===== config.mk =====
export PLATFORM = asap7
export DESIGN_NAME = async_fifo_wr_ctrl
export DESIGN_NICKNAME = d
export VERILOG_FILES = /design/src/rtl/fifo_ptr_pkg.sv /design/src/rtl/gray_ptr_sync.sv /design/src/rtl/async_fifo_wr_ctrl.sv
export SDC_FILE = /design/constraint.sdc
export NUM_CORES = 1
export LEC_CHECK = 0
export BUFFER_PORTS_ARGS = -buffer_cell BUFx2_ASAP7_75t_R
export CAP_MARGIN = 25
export CORE_MARGIN = 1
export CORE_UTILIZATION = 55
export CORNER = TC
export CTS_CLUSTER_SIZE = 8
export DETAILED_ROUTE_END_ITERATION = 12
export PLACE_DENSITY = 0.86
export SLEW_MARGIN = 25
export SYNTH_ARGS = -nofsm -noshare
export SYNTH_HDL_FRONTEND = slang
export SYNTH_HIERARCHICAL = 1
export SYNTH_MINIMUM_KEEP_SIZE = 0
export SYNTH_SLANG_ARGS = --single-unit

===== constraint.sdc =====
# times in ps, capacitances in fF
create_clock -name clock -period 600 [get_ports clock]
set_input_delay 150 -clock clock [delete_from_list [all_inputs] [get_ports clock]]
set_output_delay 150 -clock clock [all_outputs]
set_load 1 [all_outputs]

===== src/rtl/fifo_ptr_pkg.sv =====
// fifo_ptr_pkg
// Pointer encoding helpers shared by the write-side and read-side FIFO
// controllers.
//
// Both functions work on a zero-extended PTR_MAX_W-bit container so one
// definition serves every pointer width. Callers cast their narrow pointer
// in and cast the result back to their width. Zero extension does not
// change the result in either direction:
// - the extra upper bits of a Gray code are 0;
// - the prefix XOR runs through those zero bits without altering the lower
//   bits.
package fifo_ptr_pkg;

  localparam int PTR_MAX_W = 32;

  typedef logic [PTR_MAX_W-1:0] ptr_t;

  function automatic ptr_t bin2gray(input ptr_t b);
    return b ^ (b >> 1);
  endfunction

  // Prefix XOR from the MSB: each binary bit is the XOR of all Gray bits
  // at and above it.
  function automatic ptr_t gray2bin(input ptr_t g);
    ptr_t b;
    b = '0;
    b[PTR_MAX_W-1] = g[PTR_MAX_W-1];
    for (int i = PTR_MAX_W - 2; i >= 0; i--) begin
      b[i] = b[i+1] ^ g[i];
    end
    return b;
  endfunction

endpackage


===== src/rtl/gray_ptr_sync.sv =====
// gray_ptr_sync
// Multi-flop synchroniser for a Gray-coded FIFO pointer that crosses
// into this clock domain. Only one bit of the pointer changes per step.
// A bit caught mid-transition therefore resolves to either the old pointer
// or the new one, and never to an unrelated value.
//
// Ports
//   clock  destination-domain clock
//   reset  asynchronous, active-high; clears every stage
//   d      Gray pointer from the other domain (asynchronous)
//   q      synchronised Gray pointer, STAGES edges behind d
module gray_ptr_sync #(
  parameter int WIDTH  = 4,
  parameter int STAGES = 2
) (
  input  logic             clock,
  input  logic             reset,
  input  logic [WIDTH-1:0] d,
  output logic [WIDTH-1:0] q
);

  logic [WIDTH-1:0] chain [STAGES];

  always_ff @(posedge clock or posedge reset) begin
    if (reset) begin
      for (int i = 0; i < STAGES; i++) begin
        chain[i] <= '0;
      end
    end else begin
      chain[0] <= d;
      for (int i = 1; i < STAGES; i++) begin
        chain[i] <= chain[i-1];
      end
    end
  end

  assign q = chain[STAGES-1];

endmodule


===== src/rtl/async_fifo_wr_ctrl.sv =====
// async_fifo_wr_ctrl
// Write-side controller of the clock-crossing FIFO between the BT.656
// capture domain and the Avalon-ST output domain. It does the following:
// - takes words from a valid/ready stream and drives the RAM write port;
// - keeps the write pointer in binary and publishes it in Gray;
// - synchronises the read side's Gray pointer back into this domain;
// - derives full, almost-full and the fill level from the two pointers.
//
// Ports
//   clock, reset       write-domain clock, asynchronous active-high reset
//   in_data/valid      upstream word and its valid flag
//   in_ready           word can be accepted (low only when full)
//   mem_we/waddr/wdata registered RAM write port
//   wr_ptr_gray        registered Gray write pointer, to the read domain
//   rd_ptr_gray_async  Gray read pointer from the read domain
//   full, almost_full  level == DEPTH, level >= AFULL_LEVEL
//   wr_level           words stored, as seen from this side
module async_fifo_wr_ctrl
  import fifo_ptr_pkg::*;
#(
  parameter int DATA_WIDTH  = 16,
  parameter int ADDR_WIDTH  = 3,
  parameter int AFULL_LEVEL = 6,
  parameter int SYNC_STAGES = 2
) (
  input  logic                  clock,
  input  logic                  reset,
  input  logic [DATA_WIDTH-1:0] in_data,
  input  logic                  in_valid,
  output logic                  in_ready,
  output logic                  mem_we,
  output logic [ADDR_WIDTH-1:0] mem_waddr,
  output logic [DATA_WIDTH-1:0] mem_wdata,
  output logic [ADDR_WIDTH:0]   wr_ptr_gray,
  input  logic [ADDR_WIDTH:0]   rd_ptr_gray_async,
  output logic                  full,
  output logic                  almost_full,
  output logic [ADDR_WIDTH:0]   wr_level
);

  localparam int PTR_W = ADDR_WIDTH + 1;
  localparam int DEPTH = 1 << ADDR_WIDTH;

  logic [PTR_W-1:0] wr_bin;
  logic [PTR_W-1:0] rd_gray_s;
  logic [PTR_W-1:0] rd_bin_s;
  logic             accept;

  gray_ptr_sync #(
    .WIDTH  (PTR_W),
    .STAGES (SYNC_STAGES)
  ) u_rd_sync (
    .clock (clock),
    .reset (reset),
    .d     (rd_ptr_gray_async),
    .q     (rd_gray_s)
  );

  assign rd_bin_s = PTR_W'(gray2bin(ptr_t'(rd_gray_s)));

  // The extra pointer bit separates full (difference DEPTH) from empty
  // (difference 0). A read advance shows up here only after the
  // synchroniser, so the level can only overestimate. That is the safe
  // direction.
  assign wr_level    = wr_bin - rd_bin_s;
  assign full        = (wr_level == PTR_W'(DEPTH));
  assign almost_full = (wr_level >= PTR_W'(AFULL_LEVEL));
  assign in_ready    = !full;
  assign accept      = in_valid && in_ready;

  always_ff @(posedge clock or posedge reset) begin
    if (reset) begin
      wr_bin    <= '0;
      mem_we    <= 1'b0;
      mem_waddr <= '0;
      mem_wdata <= '0;
    end else begin
      mem_we <= accept;
      if (accept) begin
        mem_waddr <= wr_bin[ADDR_WIDTH-1:0];
        mem_wdata <= in_data;
        wr_bin    <= wr_bin + 1'b1;
      end
    end
  end

  // The Gray pointer is taken from wr_bin after it has advanced. It is
  // therefore published one edge after the RAM write is issued, so the
  // word is in RAM before the read side can see the pointer move.
  always_ff @(posedge clock or posedge reset) begin
    if (reset) begin
      wr_ptr_gray <= '0;
    end else begin
      wr_ptr_gray <= PTR_W'(bin2gray(ptr_t'(wr_bin)));
    end
  end

endmodule

==> results.json, run 1 <==
{
  "cts.sinks": 36,
  "power_density_nw_per_um2": 9053,
  "grt_first_pass_wirelength_um": 805,
  "yosysSeqAreaShare_pct": 44.38,
  "max_cap_violations": 0,
  "reg2reg_from": "u_rd_sync/q[3]$_DFF_PP0_",
  "dpl.cell_count": 321,
  "pwr-share-comb_pct": 55.7,
  "syn_inst": 194,
  "ys_top_cells_by_area": "DFFASRHQNx1 (44%), AO211x2 (14%), OA21x2 (6.3%)",
  "setup-violations-final": 0,
  "status": "finished clean",
  "yosys_warnings": 33,
  "rows": 27,
  "relSlewSlack_pct": 38.21,
  "pin_count": 54,
  "seq_power_share_pct": 32.9,
  "start_util_pct": 57.02,
  "start_kind": "flip-flop",
  "area_delta_synth_final_pct": 21.48,
  "worst-r2r-setup-slack_ps": 91,
  "gr-total-overflow": 0,
  "synth_most_common_cell": "DFFASRHQNx1",
  "finalHoldViolations": 0,
  "multi_input_area_sq_um": 13.30,
  "dieArea_sq_um": 89.81,
  "vias_per_cell": 5.634,
  "power_switching_mw": 0.1353,
  "cts_setup_buffers": 0,
  "hold_slack_ps": 47.14,
  "end_kind": "primary output",
  "criticalPathCategory": "flip-flop to primary output",
  "ys_ff_latch": 36,
  "grtUsageTotal_pct": 7.104,
  "p_int_mw": 0.2028,
  "ctsResizeCount": 0,
  "dr.pass1.iters": 4,
  "syn_area_sq_um": 30.75,
  "layout-drive-gt1-share_pct": 49.10,
  "syn_avg_cell_area_sq_um": 0.1585,
  "grt_start_max_net_pins": 29,
  "drv_slew": 0,
  "antenna_cells": 0,
  "crit_required_ps": 450,
  "post-route-min-period_ps": 566.7,
  "reg2regPathDepth": 12,
  "core_sq_um": 53.93,
  "p_leak_nw": 22.86,
  "design.final.nets": 300,
  "p_clk_share_pct": 11.4,
  "finalNonFillerCells": 331,
  "ir_worst_vdd_mv": 2.522,
  "rsz0062_at_grt": "no",
  "path_clk_slew_ps": 32,
  "ys.flop_type": "DFFASRHQNx1",
  "cp_max_fo": 7,
  "critical_path_arrival_ps": 417,
  "drc": 0,
  "switching_share_pct": 40.02,
  "async_reset_ff_share_pct": 100.0,
  "grt_pass1_vias": 1809,
  "h-tree-depth": 2,
  "num_vias": 1865,
  "final-seq-area_sq_um": 13.65,
  "drt_iter0_markers": 38,
  "final.period_utilization_pct": 94.45,
  "hp-start": "u_rd_sync/chain[6]$_DFF_PP0_",
  "worst_pin_slew_ps": 197.7,
  "die_w_um": 9.477,
  "setup_tns_ps": 0,
  "die_h_um": 9.477,
  "max_clock_freq_mhz": 1765,
  "synth.distinct_cells": 28,
  "fillers": 260,
  "routed_wl_um": 497,
  "wl_per_cell_um": 1.502,
  "synth_largest_area_cell": "DFFASRHQNx1",
  "clock_latency_ps": 51,
  "hold_depth": 1,
  "numCtsBuffers": 5,
  "synthTopCellsByCount": "DFFASRHQNx1 (36), INVx1 (35), AO211x2 (19), OA21x2 (19), NAND2x1 (11)",
  "clockRootBuffer": "BUFx2",
  "cts_max_path_buffers": 2,
  "tritoncts": "done",
  "dp_hpwl_um": 385,
  "fin_skew_ps": 5.164,
  "port_buffers": 53,
  "whs_endpoint": "u_rd_sync/q[2]$_DFF_PP0_",
  "cts_hold_buf": 0,
  "synth_top_area_share_pct": 44.38,
  "startpoint": "u_rd_sync/q[3]$_DFF_PP0_",
  "r2r_end": "wr_bin[0]$_DFFE_PP0P_",
  "ant_nets": 0,
  "min_path_type": "flip-flop to flip-flop",
  "gp_congestion": 0.5243
}
layer usage:
layer  wire length (um)  track usage [%]  vias up  part of all wire [%]
M1                    -                -      736                     -
M2                  177            14.45      993                    36
M3                  251            14.69      104                    51
M4                   48            3.191       32                   9.7
M5                   21            2.368        0                   4.2
M6                    0                0        0                     0
M7                    0                0        -                     0
cell families (layout without fill, tap and decap cells):
group,count (synthesis),count (layout),synth area share (%)
other,2,36,0.2845
adder cells (fa/ha/maj),1,1,0.6638
buffers and inverters,61,110,12.09
AO/OA/AOI/OAI,55,55,26.60
AND/OR/NAND/NOR,24,24,8.061
XOR/XNOR,15,15,7.918
flip-flops,36,36,44.38
cell usage in the layout, fill, tap and decap left out, types with 2 or more instances in the layout:
cell,n
BUFx2,60
INVx3,9
DFFASRHQNx1,36
OR3x1,4
XNOR2x2,7
XOR2x2,6
INVx1,35
AND3x1,2
OR2x2,2
BUFx3,2
NAND2x1,11
AOI21x1,4
OA21x2,19
BUFx6f,2
OA211x2,6
AO21x1,6
AO211x2,19
TIEHIx1,36
XNOR2x1,2
worst max path at each step:
| stage | to | slack (ps) |
|---|---|---|
| CTS | in_ready | 32 |
| global placement | in_ready | 99 |
| detailed placement | in_ready | 95 |
| floorplan | in_ready | 67 |
| finish | in_ready | 33 |
| global route | in_ready | 21 |
state kept, by name, indices dropped and copies added, names as in the netlist:
signal / flops
wr_bin: 4
mem_waddr: 3
wr_ptr_gray: 4
mem_wdata: 16
mem_we: 1
u_rd_sync/chain: 4
u_rd_sync/q: 4
stage by stage:
stage | area (sq um) | setup WS, ps | power [mW] | util, %
after floorplan | 32.24 | 66.94 | 0.2693 | -
after global routing | 37.35 | 21.41 | 0.3518 | 69.26
after CTS | 37.06 | 32.24 | 0.3402 | 68.72
after detailed placement | 36.38 | 95.42 | 0.3020 | 67.45
final | 37.35 | 33.29 | 0.3382 | 69.26
after global placement | 36.38 | 99.13 | 0.2988 | 67.45
worst max-delay path: stages (launching register included):
cell and delay, ps:
DFFASRHQNx1 67, INVx3 14, XOR2x2 48, XNOR2x2 44, NAND2x1 20, FAx1 27
XNOR2x2 31, XNOR2x2 32, AND5x2 34, AND2x4 20, INVx1 8, BUFx2 19
final cells by class:
type	instances	area share (%)
clock buffer	8	1.835
inverter	45	6.011
multi-input combinational	95	35.60
sequential	36	36.53
tap	54	4.215
tie	36	4.215
timing repair buffer	57	11.59
power by group through the flow:
stage | combinational [mW] | sequential [mW] | clock (mW)
6_report | 0.188 | 0.111 | 0.0386
5_1_grt | 0.198 | 0.113 | 0.0415
4_1_cts | 0.189 | 0.111 | 0.0395
3_5_place_dp | 0.188 | 0.113 | 0
3_3_place_gp | 0.186 | 0.113 | 0
2_1_floorplan | 0.166 | 0.103 | 0
No activity file was read; power rests on OpenSTA's default activity.
==> inputs of run 2 (changes only) <==
==> constraint.sdc (replaced) <==
# times in ps, capacitances in fF
create_clock -name clock -period 600 [get_ports clock]
set_input_delay 90 -clock clock [delete_from_list [all_inputs] [get_ports clock]]
set_output_delay 90 -clock clock [all_outputs]
set_load 1 [all_outputs]
==> run 2 against run 1 <==
  * Sequential power about the same
  * Flip-flop and latch count did not move
  * Critical path depth stayed put
  * Global-route usage rose by 0.22 points
  * Largest power group unchanged
==> results.json, run 2 (synthesized netlist as in run 1, its figures left out) <==
{
  "clock_latency_ps": 51,
  "design.final.nets": 297,
  "dieArea_sq_um": 89.81,
  "p_leak_nw": 22.37,
  "crit_top_cell": "XNOR2x2",
  "worst_pin_slew_ps": 195.7,
  "wl_m3_um": 264,
  "max_flop_register": "mem_wdata",
  "fillers": 285,
  "largest_reg_flops": 16,
  "tritoncts": "done",
  "crit_path_top_delay_cell": "DFFASRHQNx1",
  "final-seq-area_sq_um": 13.65,
  "max_clock_freq_mhz": 1888,
  "final.period_utilization_pct": 88.25,
  "ir_worst_vdd_mv": 2.231,
  "power_density_nw_per_um2": 9128,
  "criticalPathCategory": "flip-flop to primary output",
  "setup_tns_ps": 0,
  "pin_count": 54,
  "vias_per_cell": 5.762,
  "min_path_type": "input pin to flip-flop",
  "antenna_cells": 0,
  "path_cells": "INVx3 -> XOR2x2 -> XNOR2x2 -> NAND2x1 -> FAx1 -> XNOR2x2 -> XNOR2x2 -> AND5x2 -> AND2x4 -> INVx1 -> BUFx2",
  "cts_max_path_buffers": 2,
  "cts_hold_buf": 0,
  "multi_input_area_sq_um": 13.30,
  "drt_iter0_markers": 35,
  "die_w_um": 9.477,
  "clockRootBuffer": "BUFx2",
  "layout-drive-gt1-share_pct": 48.91,
  "drv_slew": 0,
  "max_cap_violations": 0,
  "dp_hpwl_um": 398,
  "cp_max_fo": 8,
  "gp_congestion": 0.5252,
  "cts.sinks": 36,
  "relSlewSlack_pct": 38.84,
  "critical_path_arrival_ps": 440,
  "numCtsBuffers": 5,
  "finalHoldViolations": 0,
  "hold_slack_ps": 35.38,
  "grtUsageTotal_pct": 7.325,
  "wl_m2_um": 167,
  "ant_nets": 0,
  "wl_m4_um": 55,
  "dpl.cell_count": 320,
  "fin_skew_ps": 4.880,
  "grt_first_pass_wirelength_um": 817,
  "area_delta_synth_final_pct": 20.29,
  "layout_commonest_cell": "BUFx2",
  "post-route-min-period_ps": 529.5,
  "port_buffers": 53,
  "die_h_um": 9.477,
  "h-tree-depth": 2,
  "worst-r2r-setup-slack_ps": 127,
  "routed_wl_um": 510,
  "cpLargestDelayFamily": "XOR/XNOR gates",
  "mostFrequentLayoutCells": "BUFx2 (60), DFFASRHQNx1 (36), TIEHIx1 (36)",
  "dr.pass1.iters": 2,
  "grt_start_max_net_pins": 29,
  "status": "finished clean",
  "cp_num_buf_inv": 3,
  "path_clk_slew_ps": 32,
  "gr-total-overflow": 0,
  "core_sq_um": 53.93,
  "finalNonFillerCells": 328,
  "wl_per_cell_um": 1.555,
  "cts_setup_buffers": 0,
  "rows": 27,
  "rsz0062_at_grt": "no",
  "ctsResizeCount": 0,
  "num_vias": 1890,
  "crit_required_ps": 510,
  "grt_pass1_vias": 1808,
  "end_kind": "primary output",
  "start_kind": "flip-flop",
  "start_util_pct": 57.02,
  "drc": 0,
  "setup-violations-final": 0,
  "worst_path_largest_cell_delay_ps": 67
}
==> run 2: changes by cell type in the layout (fill, tap and decap cells not counted), sizes merged <==
cell	before	now
BUF	65	62
==> run 2: final cells by class <==
type	instances	share of cell area (%)
repair buffers	54	10.68
flip-flops and latches	36	36.89
multi-input cells	95	35.95
tie cells	36	4.257
well taps	54	4.257
inverters	45	6.110
clock buffers	8	1.853
==> run 2: path summary, 6_finish.rpt <==
| path | end | cells after the start | from |
|---|---|---|---|
| worst max-delay path | in_ready | 11 | u_rd_sync/q[3]$_DFF_PP0_ |
| worst min-delay path | u_rd_sync/chain[5]$_DFF_PP0_ | 1 | rd_ptr_gray_async[1] |
| worst max register to register | mem_wdata[0]$_DFFE_PP0P_ | 10 | u_rd_sync/q[3]$_DFF_PP0_ |
| worst min register to register | u_rd_sync/q[1]$_DFF_PP0_ | 1 | u_rd_sync/chain[5]$_DFF_PP0_ |
| max in group asynchronous | mem_wdata[4]$_DFFE_PP0P_ | 2 | reset |
| min in group asynchronous | u_rd_sync/q[1]$_DFF_PP0_ | 2 | reset |
==> run 2: per-layer routing <==
layer	global-route usage (%)	share of wire, %
M2	14.91	33
M3	15.23	52
M4	2.868	11
M5	2.755	4.3
M6	0	0
M7	0	0
==> run 2: worst register-to-register path: stages (launching register included) <==
cell and delay [ps]:
DFFASRHQNx1 67, INVx3 14, XOR2x2 49, XNOR2x2 46, NAND2x1 20, FAx1 28
XNOR2x2 35, XNOR2x2 38, AND5x2 35, AOI21x1 73, OA21x2 50
==> run 2: report_power, final <==
group          switching (mW)  internal [mW]  leakage (nW)  total (mW)
Sequential             0.0170         0.0945          6.49       0.111
Combinational          0.0968         0.0901          15.2       0.187
Clock                  0.0220         0.0173         0.716      0.0393
==> run 2: per-stage QoR <==
step / area [sq um] / setup slack [ps] / power [mW] / util, %
3_5_place_dp: 36.29 / 131.5 / 0.3010 / 67.29
5_1_grt: 36.99 / 58.41 / 0.3502 / 68.59
2_1_floorplan: 32.24 / 126.9 / 0.2693 / -
6_report: 36.99 / 70.47 / 0.3376 / 68.59
4_1_cts: 36.97 / 70.50 / 0.3393 / 68.56
3_3_place_gp: 36.29 / 140.3 / 0.2988 / 67.29
